**config.mk**
```make
export PLATFORM = asap7
export DESIGN_NAME = wptr_full
export DESIGN_NICKNAME = d
export VERILOG_FILES = /design/src/rtl/fifo_pkg.sv /design/src/rtl/sync_2ff.sv /design/src/rtl/wptr_full.sv
export SDC_FILE = /design/constraint.sdc
export NUM_CORES = 1
export LEC_CHECK = 0
export BUFFER_PORTS_ARGS = -buffer_cell BUFx3_ASAP7_75t_R
export CAP_MARGIN = 40
export CORE_MARGIN = 3
export CORE_UTILIZATION = 49
export CORNER = TC
export CTS_CLUSTER_DIAMETER = 8
export DETAILED_ROUTE_END_ITERATION = 10
export HOLD_SLACK_MARGIN = 5.0
export PLACE_DENSITY_LB_ADDON = 0.08
export SLEW_MARGIN = 20
export SYNTH_ARGS = -nofsm -noshare
export SYNTH_HDL_FRONTEND = slang
export SYNTH_SLANG_ARGS = --single-unit
```
**constraint.sdc**
```tcl
# times in ps, capacitances in fF
create_clock -name w_clk -period 390 [get_ports w_clk]
set_clock_uncertainty 20 [all_clocks]
set_input_delay 58.5 -clock w_clk [delete_from_list [all_inputs] [get_ports w_clk]]
set_output_delay 58.5 -clock w_clk [all_outputs]
set_load 2 [all_outputs]
```
**src/rtl/fifo_pkg.sv**
```systemverilog
// fifo_pkg: shared FIFO pointer width, depth and the bin2gray/gray2bin helpers, which work on zero-extended vectors up to GW bits
package fifo_pkg;
  localparam int PTR_WIDTH = 3;
  localparam int DEPTH = 2 ** PTR_WIDTH;
  localparam int GW = 16;
  function automatic logic [GW-1:0] bin2gray(input logic [GW-1:0] b);
    return b ^ (b >> 1);
  endfunction
  function automatic logic [GW-1:0] gray2bin(input logic [GW-1:0] g);
    logic [GW-1:0] b;
    b[GW-1] = g[GW-1];
    for (int i = GW - 2; i >= 0; i--) b[i] = b[i+1] ^ g[i];
    return b;
  endfunction
endpackage

```
**src/rtl/sync_2ff.sv**
```systemverilog
// sync_2ff: W-bit two-flop synchronizer (clk, sync reset rst, async-domain d in, synchronized q out)
module sync_2ff #(
  parameter int W = 4
) (
  input  logic         clk,
  input  logic         rst,
  input  logic [W-1:0] d,
  output logic [W-1:0] q
);
  logic [W-1:0] s1_q, s2_q;
  always_ff @(posedge clk) begin
    if (rst) begin
      s1_q <= '0;
      s2_q <= '0;
    end else begin
      s1_q <= d;
      s2_q <= s1_q;
    end
  end
  assign q = s2_q;
endmodule

```
**src/rtl/wptr_full.sv**
```systemverilog
// wptr_full: write-domain pointer/full logic (w_clk, w_rst, w_req, raw g_rptr in; w_en, b_wptr, g_wptr, full, almost_full, w_level, overflow out)
module wptr_full
  import fifo_pkg::*;
#(
  parameter int PTR_WIDTH = fifo_pkg::PTR_WIDTH,
  parameter int AF_LEVEL  = 6
) (
  input  logic               w_clk,
  input  logic               w_rst,
  input  logic               w_req,
  input  logic [PTR_WIDTH:0] g_rptr,
  output logic               w_en,
  output logic [PTR_WIDTH:0] b_wptr,
  output logic [PTR_WIDTH:0] g_wptr,
  output logic               full,
  output logic               almost_full,
  output logic [PTR_WIDTH:0] w_level,
  output logic               overflow
);
  localparam int PW = PTR_WIDTH + 1;
  localparam logic [PW-1:0] AF = PW'(AF_LEVEL);
  logic [PW-1:0] g_rptr_s, b_wptr_d, b_wptr_q, g_wptr_d, g_wptr_q, w_level_d, w_level_q;
  logic full_d, full_q, almost_full_d, almost_full_q, overflow_d, overflow_q;
  sync_2ff #(.W(PW)) u_sync (
    .clk(w_clk),
    .rst(w_rst),
    .d  (g_rptr),
    .q  (g_rptr_s)
  );
  always_comb begin
    w_en = w_req & ~full_q;
    b_wptr_d = b_wptr_q + PW'(w_en);
    g_wptr_d = PW'(bin2gray(GW'(b_wptr_d)));
    full_d = g_wptr_d == {~g_rptr_s[PW-1 -: 2], g_rptr_s[PW-3:0]};
    w_level_d = b_wptr_d - PW'(gray2bin(GW'(g_rptr_s)));
    almost_full_d = w_level_d >= AF;
    overflow_d = overflow_q | (w_req & full_q);
  end
  always_ff @(posedge w_clk) begin
    if (w_rst) begin
      b_wptr_q <= '0;
      g_wptr_q <= '0;
      full_q <= 1'b0;
      almost_full_q <= 1'b0;
      w_level_q <= '0;
      overflow_q <= 1'b0;
    end else begin
      b_wptr_q <= b_wptr_d;
      g_wptr_q <= g_wptr_d;
      full_q <= full_d;
      almost_full_q <= almost_full_d;
      w_level_q <= w_level_d;
      overflow_q <= overflow_d;
    end
  end
  assign b_wptr = b_wptr_q;
  assign g_wptr = g_wptr_q;
  assign full = full_q;
  assign almost_full = almost_full_q;
  assign w_level = w_level_q;
  assign overflow = overflow_q;
endmodule

```
[Word level (Yosys, flattened, before mapping)]
Index checks and enable logic that the tools add are counted.
Operators by class
  equality and inequality tests: 1
  bitwise operators: 9
  order comparisons: 1
  add/sub/neg operators: 2
Operator list (number)
  $add 4x1->4: 1
  $eq 4x4->1: 1
  $ge 4x3->1 const B: 1
  $sub 4x4->4: 1
  $xor 4x3->4: 1
  $xor 1x1->1: 3
  $and 1x1->1: 2
  $not 2->2: 1
  $not 1->1: 1
  $or 1x1->1: 1
Storage, ports and cells
  output and inout bits: 16
  input bits: 7
  register bits: 23
  logic and storage cells: 21

[Logic depth before layout (Yosys ltp)]
Gate-level depths: netlist (run 1).
  depth after elaboration: 5
  mapped depth: 10
  gate-level depth less buffers: 10

[Hierarchy]
A second synthesis (run 1) with hierarchy kept.
Second synthesis, totals
  cell total of the unflattened synthesis: 108
  area total of the unflattened synthesis: 15.076 µm²
Modules (own cells, without submodules)
  wptr_full: seq. area each 4.082 µm², instances 1, cells each 87, area an instance 11.547 µm²
  sync_2ff: seq. area each 2.333 µm², instances 1, cells each 21, area an instance 3.528 µm²

[Worst setup path before layout (run 1)]
OpenSTA, ideal clock, no wires.
  path type: register to register
  start point: register u_sync.s2_q[3] (netlist: u_sync.q[3])
  end point: register almost_full_q (netlist: almost_full)
  library setup time: 20.1 ps
  path buffers: 0
  clock period less this slack: 391.6 ps
  path slack: -1.6 ps
  arrival: 351.5 ps
  cell stages (with the launch flop): 11
  data required time: 349.9 ps
  cell sequence: DFFHQNx1 -> XNOR2x2 -> XNOR2x2 -> XNOR2x2 -> INVx1 -> NAND2x1 -> FAx1 -> XNOR2x2 -> XNOR2x2 -> AO221x1 -> OA211x2
On the way
  word-level cells in the longest chain between the ends: 5
RTL lines
  start, declared: line sync_2ff.sv:10  | logic [W-1:0] s1_q, s2_q;
  start signal, assigned: line sync_2ff.sv:17  | s2_q <= s1_q;
  $xor 1x1->1 (3 in a row): line fifo_pkg.sv:12  | for (int i = GW - 2; i >= 0; i--) b[i] = b[i+1] ^ g[i];
  $sub 4x4->4 (*): line wptr_full.sv:35  | w_level_d = b_wptr_d - PW'(gray2bin(GW'(g_rptr_s)));
  $ge 4x3->1 (*): line wptr_full.sv:36  | almost_full_d = w_level_d >= AF;
  end signal, assigned: line wptr_full.sv:51  | almost_full_q <= almost_full_d;
  end, declared: line wptr_full.sv:23  | logic full_d, full_q, almost_full_d, almost_full_q, overflow_d, overflow_q;
Every way passes the cells marked *; elsewhere a longest branch is shown, timed or not.
A chain may end at the register's enable or synchronous reset.

[Worst setup path in the final report (run 1)]
  start point: register u_sync.s2_q[2] (netlist: u_sync.q[2])
  end point: register almost_full_q (netlist: almost_full)
On the way
  word-level cells in the longest chain between the ends: 5
RTL lines (line)
  $xor 1x1->1 (*): fifo_pkg.sv:12
  $xor 1x1->1 (2 in a row): fifo_pkg.sv:12
  $sub 4x4->4 (*): wptr_full.sv:35
  $ge 4x3->1 (*): wptr_full.sv:36
Marks and branches as above.

==> results of run 1 <==
[power groups by stage]
stage	sequential (mW)	combinational, mW	clock (mW)
6_report	0.0754	0.0434	0.0323
5_1_grt	0.0757	0.0455	0.0350
4_1_cts	0.0754	0.0440	0.0331
3_5_place_dp	0.0784	0.0433	0
3_3_place_gp	0.0783	0.0429	0
2_1_floorplan	0.0782	0.0313	0
[worst max-delay path, cell delays in order, from the launching register on]
cell      delay, ps
DFFHQNx1         64
XNOR2x2          41
XNOR2x2          34
XNOR2x2          37
INVx2            11
NAND2x2          12
FAx1             27
XNOR2x2          41
XNOR2x2          31
AO221x1          27
OA211x2          26
[state kept, by name, summed over array words and instances, names as in the netlist]
signal and count:
b_wptr 4, u_sync.q 4, u_sync.s1_q 4, w_level 4
g_wptr 3, almost_full 1, full 1, overflow 1
[worst max-delay path by stage]
stage | slack (ps) | start | endpoint
final | 10 | u_sync.q[2] | almost_full
after global routing | 2 | u_sync.q[2] | almost_full
after CTS | 9 | u_sync.q[2] | almost_full
after detailed placement | 8 | u_sync.q[2] | almost_full
after global placement | 13 | u_sync.q[2] | almost_full
after floorplan | 1 | u_sync.q[3] | almost_full
[routing by layer]
metal  vias to the layer above  routed length [um]  global-route usage (%)
M1                         381                   -                       -
M7                           -                   0                       0
M6                           0                   0                       0
M5                           0                   8                   0.720
M4                          12                  31                    2.17
M3                          38                 115                    4.30
M2                         428                  93                    4.45
[through the flow]
| stage | setup WS [ps] | total power [mW] |
|---|---|---|
| 6_report | 9.53 | 0.151 |
| 5_1_grt | 2.46 | 0.156 |
| 3_3_place_gp | 13.0 | 0.121 |
| 4_1_cts | 9.12 | 0.153 |
| 2_1_floorplan | 1.39 | 0.109 |
| 3_5_place_dp | 7.82 | 0.122 |
[synthesized netlist by cell type (all sizes together) (2+ instances only)]
| library cell | instances |
|---|---|
| AND2 | 9 |
| AND3 | 3 |
| AO21 | 6 |
| AOI21 | 2 |
| BUF | 3 |
| DFFHQN | 22 |
| INV | 20 |
| NAND2 | 6 |
| NOR2 | 10 |
| OR2 | 2 |
| XNOR2 | 13 |
| XOR2 | 2 |
[cells by family (layout without fill, tap and decap cells)]
logic type               after synthesis  after routing  synth area share (%)
XOR/XNOR                              15             15                  16.5
adder cells (fa/ha/maj)                1              1                  1.39
AND/OR/NAND/NOR                       33             33                  20.9
buffers and inverters                 23             53                  7.54
flip-flops                            22             22                  43.7
AO/OA/AOI/OAI                         13             13                  10.0
[layout by cell type (no fill, tap or decap), types with 2 or more instances in the layout]
| cell type | count |
|---|---|
| XOR2x2 | 2 |
| BUFx2 | 7 |
| AND3x1 | 3 |
| INVx1 | 18 |
| OR2x2 | 2 |
| AOI21x1 | 2 |
| AO21x1 | 6 |
| AND2x2 | 9 |
| NAND2x2 | 2 |
| NAND2x1 | 4 |
| XNOR2x2 | 12 |
| DFFHQNx1 | 22 |
| BUFx3 | 25 |
| NOR2x1 | 10 |
| INVx2 | 2 |
[layout make-up]
type / count / area [um2]
inverter: 20 / 0.904
timing repair buffer: 29 / 2.48
clock buffer: 4 / 0.335
multi-input combinational: 62 / 7.23
fill: 150 / 9.23
tap: 38 / 1.11
sequential: 22 / 6.42
==> results_dict.tcl, run 1 <==
set metrics [dict create \
    cap_viol_max_count 0 \
    dp_cells 167 \
    dr.pass1.iters 2 \
    hold_depth 2 \
    track_usage_pct 2.36 \
    run_status "finished clean" \
    ys_ff_latch 22 \
    die_h_um 11.5 \
    tightest_slew_ps 76.3 \
    reg2reg_depth 10 \
    die_area_um2 132 \
    ys_warn_count 1 \
    drive_above_1_share_pct 48.2 \
    nNetsFinal 146 \
    p_int_mw 0.109 \
    synth_nets 115 \
    post_cts.repair.setup_buffers 0 \
    cts-resized-gates 0 \
    grt_setup_unrepaired "false" \
    cp-start-kind "flip-flop" \
    yosys-top-cells-area "DFFHQNx1 44%, XNOR2x2 13%, NOR2x1 6.0%" \
    htree_levels 1 \
    synth_cell_types 24 \
    viasPerCell 4.91 \
    clock_sinks 22 \
    io_buffers 22 \
    vdd_drop_max_mv 3.75 \
    cts_tree "done" \
    post_drt_wl_per_cell_um 1.42 \
    gp_congestion 0.442 \
    synth_area_um2 14.7 \
    cts.clk_slew.worst_paths_ps 36 \
    pin_count 23 \
    wl_um 248 \
    instances_no_fill 175 \
    yosysSeqAreaShare_pct 43.7 \
    worstPathArrival_ps 400 \
    finalSetupViolations 0 \
    tns_ps 0 \
    synth_ff_type "DFFHQNx1" \
    dp_hpwl_um 211 \
    r2r-start "u_sync.q[2]" \
    r2r_setup_slack_ps 10 \
    cts_buffer_depth 2 \
    area_growth_pct 25.7 \
    grt_pass1_vias 839 \
    cellLeakagePower_nw 16.1 \
    grt_overflow 0 \
    hp-class "input port to flip-flop" \
    holdWs_ps 8.21 \
    critical_path_class "flip-flop to flip-flop" \
    grt_pass1_wl_um 400 \
    die_w_um 11.5 \
    finalHoldViolations 0 \
    core_region_area_um2 27.7 \
    syn_avg_cell_area_um2 0.137 \
    synth_top_area_cell "DFFHQNx1" \
    r2r-end "almost_full" \
    syn_inst 107 \
    switching_power_mw 0.0418 \
    n_antenna_cell 0 \
    cp.required_ps 410 \
    fin_util_pct 66.7 \
    clkLatencyLatePin_ps 47 \
    synth_top_area_share_pct 43.7 \
    clock_power_share_pct 21.4 \
    holdPathEnd "w_level[1]" \
    holdBufCountCts 4 \
    grt_max_degree 13 \
    design_area_um2 18.5 \
    endpoint_kind "flip-flop" \
    seq_power_share_pct 49.9 \
    drc_errors 0 \
    maxSlewHeadroom_pct 76.1 \
    powerDensity_nw_per_um2 8180 \
    dpl_cell_area_um2 17.8 \
    async_reset_ff_share_pct 0 \
    path_max_fanout 3 \
    fin_crit_ps 380 \
    combPwrFrac_pct 28.7 \
    cts_inserted_buffers 3 \
    min_period_over_period_pct 97.6 \
    min_from "w_rst" \
    maxClockFrequency_mhz 2630 \
    root_buffer "BUFx2" \
    drtIter0Drc 11 \
    slew_viol_final 0 \
    via_count 859 \
    initial_utilization_pct 53.1 \
    ant_nets 0 \
    switching_share_pct 27.7 \
    num_rows 19 \
]
Power figures use the tool's default switching activity.
==> run 2, diff against run 1 <==
--- a/config.mk
+++ b/config.mk
@@ -5,6 +5,8 @@
 export SDC_FILE = /design/constraint.sdc
 export NUM_CORES = 1
 export LEC_CHECK = 0
+export ABC_AREA = 1
+export ABC_CLOCK_PERIOD_IN_PS = 390
 export BUFFER_PORTS_ARGS = -buffer_cell BUFx3_ASAP7_75t_R
 export CAP_MARGIN = 40
 export CORE_MARGIN = 3
==> results_dict.tcl, run 2 <==
set metrics [dict create \
    synth_nets 125 \
    core_region_area_um2 30.3 \
    holdPathEnd "w_level[0]" \
    post_drt_wl_per_cell_um 1.41 \
    synth_area_um2 15.8 \
    hold_depth 2 \
    grt_setup_unrepaired "false" \
    nNetsFinal 154 \
    dpl_cell_area_um2 18.8 \
    yosysSeqAreaShare_pct 40.5 \
    cellLeakagePower_nw 16.3 \
    viasPerCell 5.04 \
    ys_ff_latch 22 \
    tightest_slew_ps 59.9 \
    dp_hpwl_um 224 \
    syn_avg_cell_area_um2 0.135 \
    synth_common_cells "22 x DFFHQNx1, 19 x INVx1, 14 x NOR2x1, 12 x AND2x2" \
    async_reset_ff_share_pct 0 \
    cts_inserted_buffers 3 \
    cts_buffer_depth 2 \
    num_rows 20 \
    drive_above_1_share_pct 42.1 \
    finalHoldViolations 0 \
    r2r-end "almost_full" \
    track_usage_pct 2.55 \
    synth_top_area_cell "DFFHQNx1" \
    htree_levels 1 \
    cap_viol_max_count 0 \
    dr.pass1.iters 2 \
    area_growth_pct 22.3 \
    ys_warn_count 1 \
    syn_inst 117 \
    grt_max_degree 14 \
    worstPathArrival_ps 345 \
    switching_power_mw 0.0454 \
    mostFrequentLayoutCells "22 x DFFHQNx1, 22 x BUFx3, 19 x INVx1" \
    finalSetupViolations 0 \
    wl_m2_um 98 \
    synth_cell_types 23 \
    die_w_um 11.7 \
    fin_ws_ps 61.4 \
    r2r-start "u_sync.q[2]" \
    maxClockFrequency_mhz 3040 \
    design_area_um2 19.4 \
    top_layer_used "M5" \
    cts_tree "done" \
    critical_path_class "flip-flop to flip-flop" \
    clock_sinks 22 \
    endpoint_kind "flip-flop" \
    reg2reg_depth 8 \
    grt_pass1_vias 935 \
    fin_crit_ps 329 \
    grt_overflow 0 \
    pin_count 23 \
    wl_um 261 \
    min_period_over_period_pct 84.3 \
    gp_congestion 0.466 \
    instances_no_fill 185 \
    yosysMostFrequentCell "DFFHQNx1" \
    switching_share_pct 31.0 \
    drc_errors 0 \
    via_count 932 \
    dp_cells 177 \
    die_h_um 11.7 \
    root_buffer "BUFx2" \
    p_int_mw 0.101 \
    cts.clk_slew.worst_paths_ps 38 \
    fin_total_pwr_mw 0.146 \
    wl_m3_um 111 \
    post_cts.repair.setup_buffers 0 \
    r2r_setup_slack_ps 61 \
    synth_top_area_share_pct 40.5 \
    tns_ps 0 \
    run_status "finished clean" \
    hp-class "input port to flip-flop" \
    maxSlewHeadroom_pct 81.3 \
    drtIter0Drc 44 \
    vdd_drop_max_mv 3.64 \
    ant_nets 0 \
    cp-start-kind "flip-flop" \
    seq_power_share_pct 51.3 \
    slew_viol_final 0 \
    wl_m4_um 36 \
    combPwrFrac_pct 28.0 \
    initial_utilization_pct 52.2 \
    clkLatencyLatePin_ps 49 \
    dpl_worst_slack_ps 63.1 \
    die_area_um2 137 \
    yosys-top-cells-area "DFFHQNx1 41%, NOR2x1 7.7%, AND2x2 6.6%" \
    clock_power_share_pct 20.7 \
    path_max_fanout 3 \
    cp.required_ps 406 \
    n_antenna_cell 0 \
    synth_ff_type "DFFHQNx1" \
    min_from "w_rst" \
    powerDensity_nw_per_um2 7560 \
    io_buffers 22 \
    grt_pass1_wl_um 440 \
]
-- run 2: cell types whose count changed in the layout (fill, tap and decap cells not counted), moves of 3 or more --
cell / previous run / this run
AOI21x1: 2 / 6
NOR3x1: 0 / 3
XNOR2x2: 12 / 3
AND2x2: 9 / 12
OAI21x1: 0 / 5
XOR2x2: 2 / 6
BUFx3: 25 / 22
AO21x1: 6 / 1
NOR2x1: 10 / 14
-- run 2: worst max path at each step --
stage / from / end / depth (start not counted)
floorplan: u_sync.q[2] / almost_full / 8
global placement: w_req / almost_full / 10
detailed placement: u_sync.q[2] / almost_full / 8
CTS: u_sync.q[2] / almost_full / 8
global route: full / almost_full / 9
finish: u_sync.q[2] / almost_full / 8
-- run 2: area by class of cell --
type / count / area (um2)
fill: 181 / 11.0
multi-input combinational: 71 / 8.25
inverter: 22 / 1.02
sequential: 22 / 6.42
clock inverter: 1 / 0.0729
timing repair buffer: 26 / 2.22
clock buffer: 3 / 0.219
tap: 40 / 1.17
-- run 2: layer usage --
metal	global-route usage (%)	vias to the layer above
M2	5.04	480
M4	2.05	13
M5	1.18	0
M1	-	400
M6	0	0
M7	0	-
M3	4.39	39
-- run 2: timing repair --
| item | in CTS | in global routing |
|---|---|---|
| hold endpoints to repair | 4 | 0 |
| hold buffers | 4 | 0 |
| gates resized for setup | 0 | 0 |
| setup endpoints to repair | 0 | 0 |
-- run 2: logic make-up after synthesis --
family	share of synthesized area, %
compound gates	8.66
xor+xnor	10.2
flops	40.5
fa+ha+maj	1.29
simple gates	32.0
buf+inv	7.37
-- run 2: power by group through the flow --
| stage | Combinational [mW] | Sequential [mW] | Clock, mW |
|---|---|---|---|
| floorplan | 0.0312 | 0.0778 | 0 |
| global placement | 0.0407 | 0.0780 | 0 |
| detailed placement | 0.0410 | 0.0781 | 0 |
| CTS | 0.0418 | 0.0751 | 0.0309 |
| global route | 0.0435 | 0.0754 | 0.0326 |
| finish | 0.0411 | 0.0751 | 0.0303 |
-- run 2: worst max-delay path, stage by stage (launching register included) --
cell and delay [ps]:
DFFHQNx1 70, XNOR2x2 49, NAND2x2 18, AOI21x1 17
OAI21x1 28, FAx1 67, INVx1 22, NAND3x1 14
OAI21x1 9
-- run 2: metrics by stage --
step | hold slack (ps) | utilization [%]
2_1_floorplan | 28.9 | -
3_3_place_gp | 29.1 | 61.9
3_5_place_dp | 29.2 | 61.9
4_1_cts | 8.36 | 63.8
5_1_grt | 6.98 | 63.8
6_report | 9.27 | 63.8
==> run 3, diff against run 2 <==
--- a/config.mk
+++ b/config.mk
@@ -6,11 +6,11 @@
 export NUM_CORES = 1
 export LEC_CHECK = 0
 export ABC_AREA = 1
-export ABC_CLOCK_PERIOD_IN_PS = 390
+export ABC_CLOCK_PERIOD_IN_PS = 310
 export BUFFER_PORTS_ARGS = -buffer_cell BUFx3_ASAP7_75t_R
 export CAP_MARGIN = 40
 export CORE_MARGIN = 3
-export CORE_UTILIZATION = 49
+export CORE_UTILIZATION = 55
 export CORNER = TC
 export CTS_CLUSTER_DIAMETER = 8
 export DETAILED_ROUTE_END_ITERATION = 10
==> constraint.sdc (replaced) <==
# times in ps, capacitances in fF
create_clock -name w_clk -period 310 [get_ports w_clk]
set_clock_uncertainty 20 [all_clocks]
set_input_delay 46.5 -clock w_clk [delete_from_list [all_inputs] [get_ports w_clk]]
set_output_delay 46.5 -clock w_clk [all_outputs]
set_load 2 [all_outputs]
==> results_dict.tcl, run 3 (synthesized netlist as in run 2, its figures left out) <==
set metrics [dict create \
    reg2reg_depth 8 \
    drc_errors 0 \
    cts_buffer_depth 2 \
    tightest_slew_ps 52.3 \
    die_h_um 11.4 \
    powerDensity_nw_per_um2 9450 \
    die_w_um 11.4 \
    cts.clk_slew.worst_paths_ps 37 \
    cts_inserted_buffers 3 \
    mostFrequentLayoutCells "33 x BUFx3, 22 x DFFHQNx1, 19 x INVx1" \
    hp-class "input port to flip-flop" \
    mostFrequentLayoutCell "BUFx3" \
    cp.required_ps 329 \
    clock_power_share_pct 21.4 \
    critical_path_class "flip-flop to flip-flop" \
    finalHoldViolations 0 \
    clkLatencyLatePin_ps 48 \
    dr.pass1.iters 2 \
    io_buffers 22 \
    min_from "g_rptr[3]" \
    cellLeakagePower_nw 18.1 \
    tns_ps 0 \
    design_area_um2 20.4 \
    finalSetupViolations 0 \
    cts_tree "done" \
    post_drt_wl_per_cell_um 1.42 \
    regArea_um2 6.42 \
    fin_ws_ps 3.63 \
    viasPerCell 5.13 \
    pin_count 23 \
    num_rows 18 \
    p_int_mw 0.136 \
    area_growth_pct 28.8 \
    worstPathArrival_ps 325 \
    cap_viol_max_count 0 \
    grt_pass1_wl_um 422 \
    htree_levels 1 \
    dpl_cell_area_um2 19.4 \
    die_area_um2 129 \
    switching_share_pct 29.5 \
    r2r-end "almost_full" \
    wl_um 276 \
    r2r-start "u_sync.q[3]" \
    dp_hpwl_um 233 \
    fin_crit_ps 306 \
    maxSlewHeadroom_pct 83.7 \
    cts-resized-gates 0 \
    switching_power_mw 0.0568 \
    fill_cells 142 \
    combPwrFrac_pct 29.8 \
    multi_input_area_um2 8.25 \
    r2r_setup_slack_ps 4 \
    run_status "finished clean" \
    nNetsFinal 167 \
    grt_overflow 0 \
    hold_depth 3 \
    n_antenna_cell 0 \
    clock_sinks 22 \
    gp_congestion 0.470 \
    core_region_area_um2 25.7 \
    slew_viol_final 0 \
    initial_utilization_pct 61.6 \
    cp-start-kind "flip-flop" \
    grt_max_degree 13 \
    holdPathEnd "u_sync.s1_q[3]" \
    dpl_worst_slack_ps 6.01 \
    ant_nets 0 \
    via_count 995 \
    vdd_drop_max_mv 4.04 \
    path_max_fanout 3 \
    holdWs_ps 7.35 \
    seq_power_share_pct 48.9 \
    drtIter0Drc 6 \
    track_usage_pct 2.64 \
    grt_pass1_vias 965 \
    maxClockFrequency_mhz 3260 \
    endpoint_kind "flip-flop" \
    drive_above_1_share_pct 46.8 \
    root_buffer "BUFx2" \
    min_period_over_period_pct 98.8 \
    grt_setup_unrepaired "true" \
]
==> run 3: through the flow <==
stage               std cells  util [%]  power, mW
floorplan                 117         -      0.137
global placement          181      75.3      0.153
detailed placement        181      75.3      0.154
CTS                       190      78.0      0.193
global route              194      79.3      0.199
finish                    194      79.3      0.193
==> run 3: worst max-delay path by stage <==
stage                            from           to  slack [ps]  cells after the start
final                     u_sync.q[3]  almost_full           4                      8
after global routing      u_sync.q[2]  almost_full         -10                      8
after detailed placement  u_sync.q[2]  almost_full           6                      8
after floorplan           u_sync.q[2]  almost_full          -4                      8
after global placement    u_sync.q[2]  almost_full          11                      8
after CTS                 u_sync.q[2]  almost_full           4                      8
==> run 3: final cells by class <==
| cell class | instances | share of cell area [%] |
|---|---|---|
| Timing Repair Buffer | 39 | 16.3 |
| Clock buffer | 4 | 1.64 |
| Inverter | 22 | 5.00 |
| Multi-Input combinational cell | 71 | 40.5 |
| Sequential cell | 22 | 31.5 |
| Tap cell | 36 | 5.15 |
==> run 3: metal layers <==
| metal | track usage [%] | vias to the layer above | share of wire, % | routed length (um) |
|---|---|---|---|---|
| M1 | - | 426 | - | - |
| M2 | 4.85 | 522 | 37 | 102 |
| M3 | 4.86 | 36 | 45 | 125 |
| M4 | 2.27 | 11 | 13 | 36 |
| M5 | 1.02 | 0 | 4.3 | 12 |
| M6 | 0 | 0 | 0 | 0 |
| M7 | 0 | - | 0 | 0 |
==> run 3: worst max-delay path, stage by stage, from the launching register on <==
cell and delay (ps):
DFFHQNx1 71, XNOR2x2 49, NAND2x2 17, AOI21x1 14
OAI21x1 24, FAx1 57, INVx1 20, NAND3x1 14
OAI21x1 10
==> run 3: power by group through the flow <==
stage	clock [mW]	sequential [mW]	combinational, mW
finish	0.0412	0.0942	0.0573
floorplan	0	0.0979	0.0392
CTS	0.0415	0.0943	0.0571
detailed placement	0	0.0980	0.0558
global route	0.0439	0.0944	0.0604
global placement	0	0.0978	0.0553
==> run 3: timing repair <==
item                                   in CTS  in global routing
hold buffers                                5                  1
endpoints found under the hold margin      13                  1
setup buffers                               0                  3
setup endpoints to repair                   0                  2
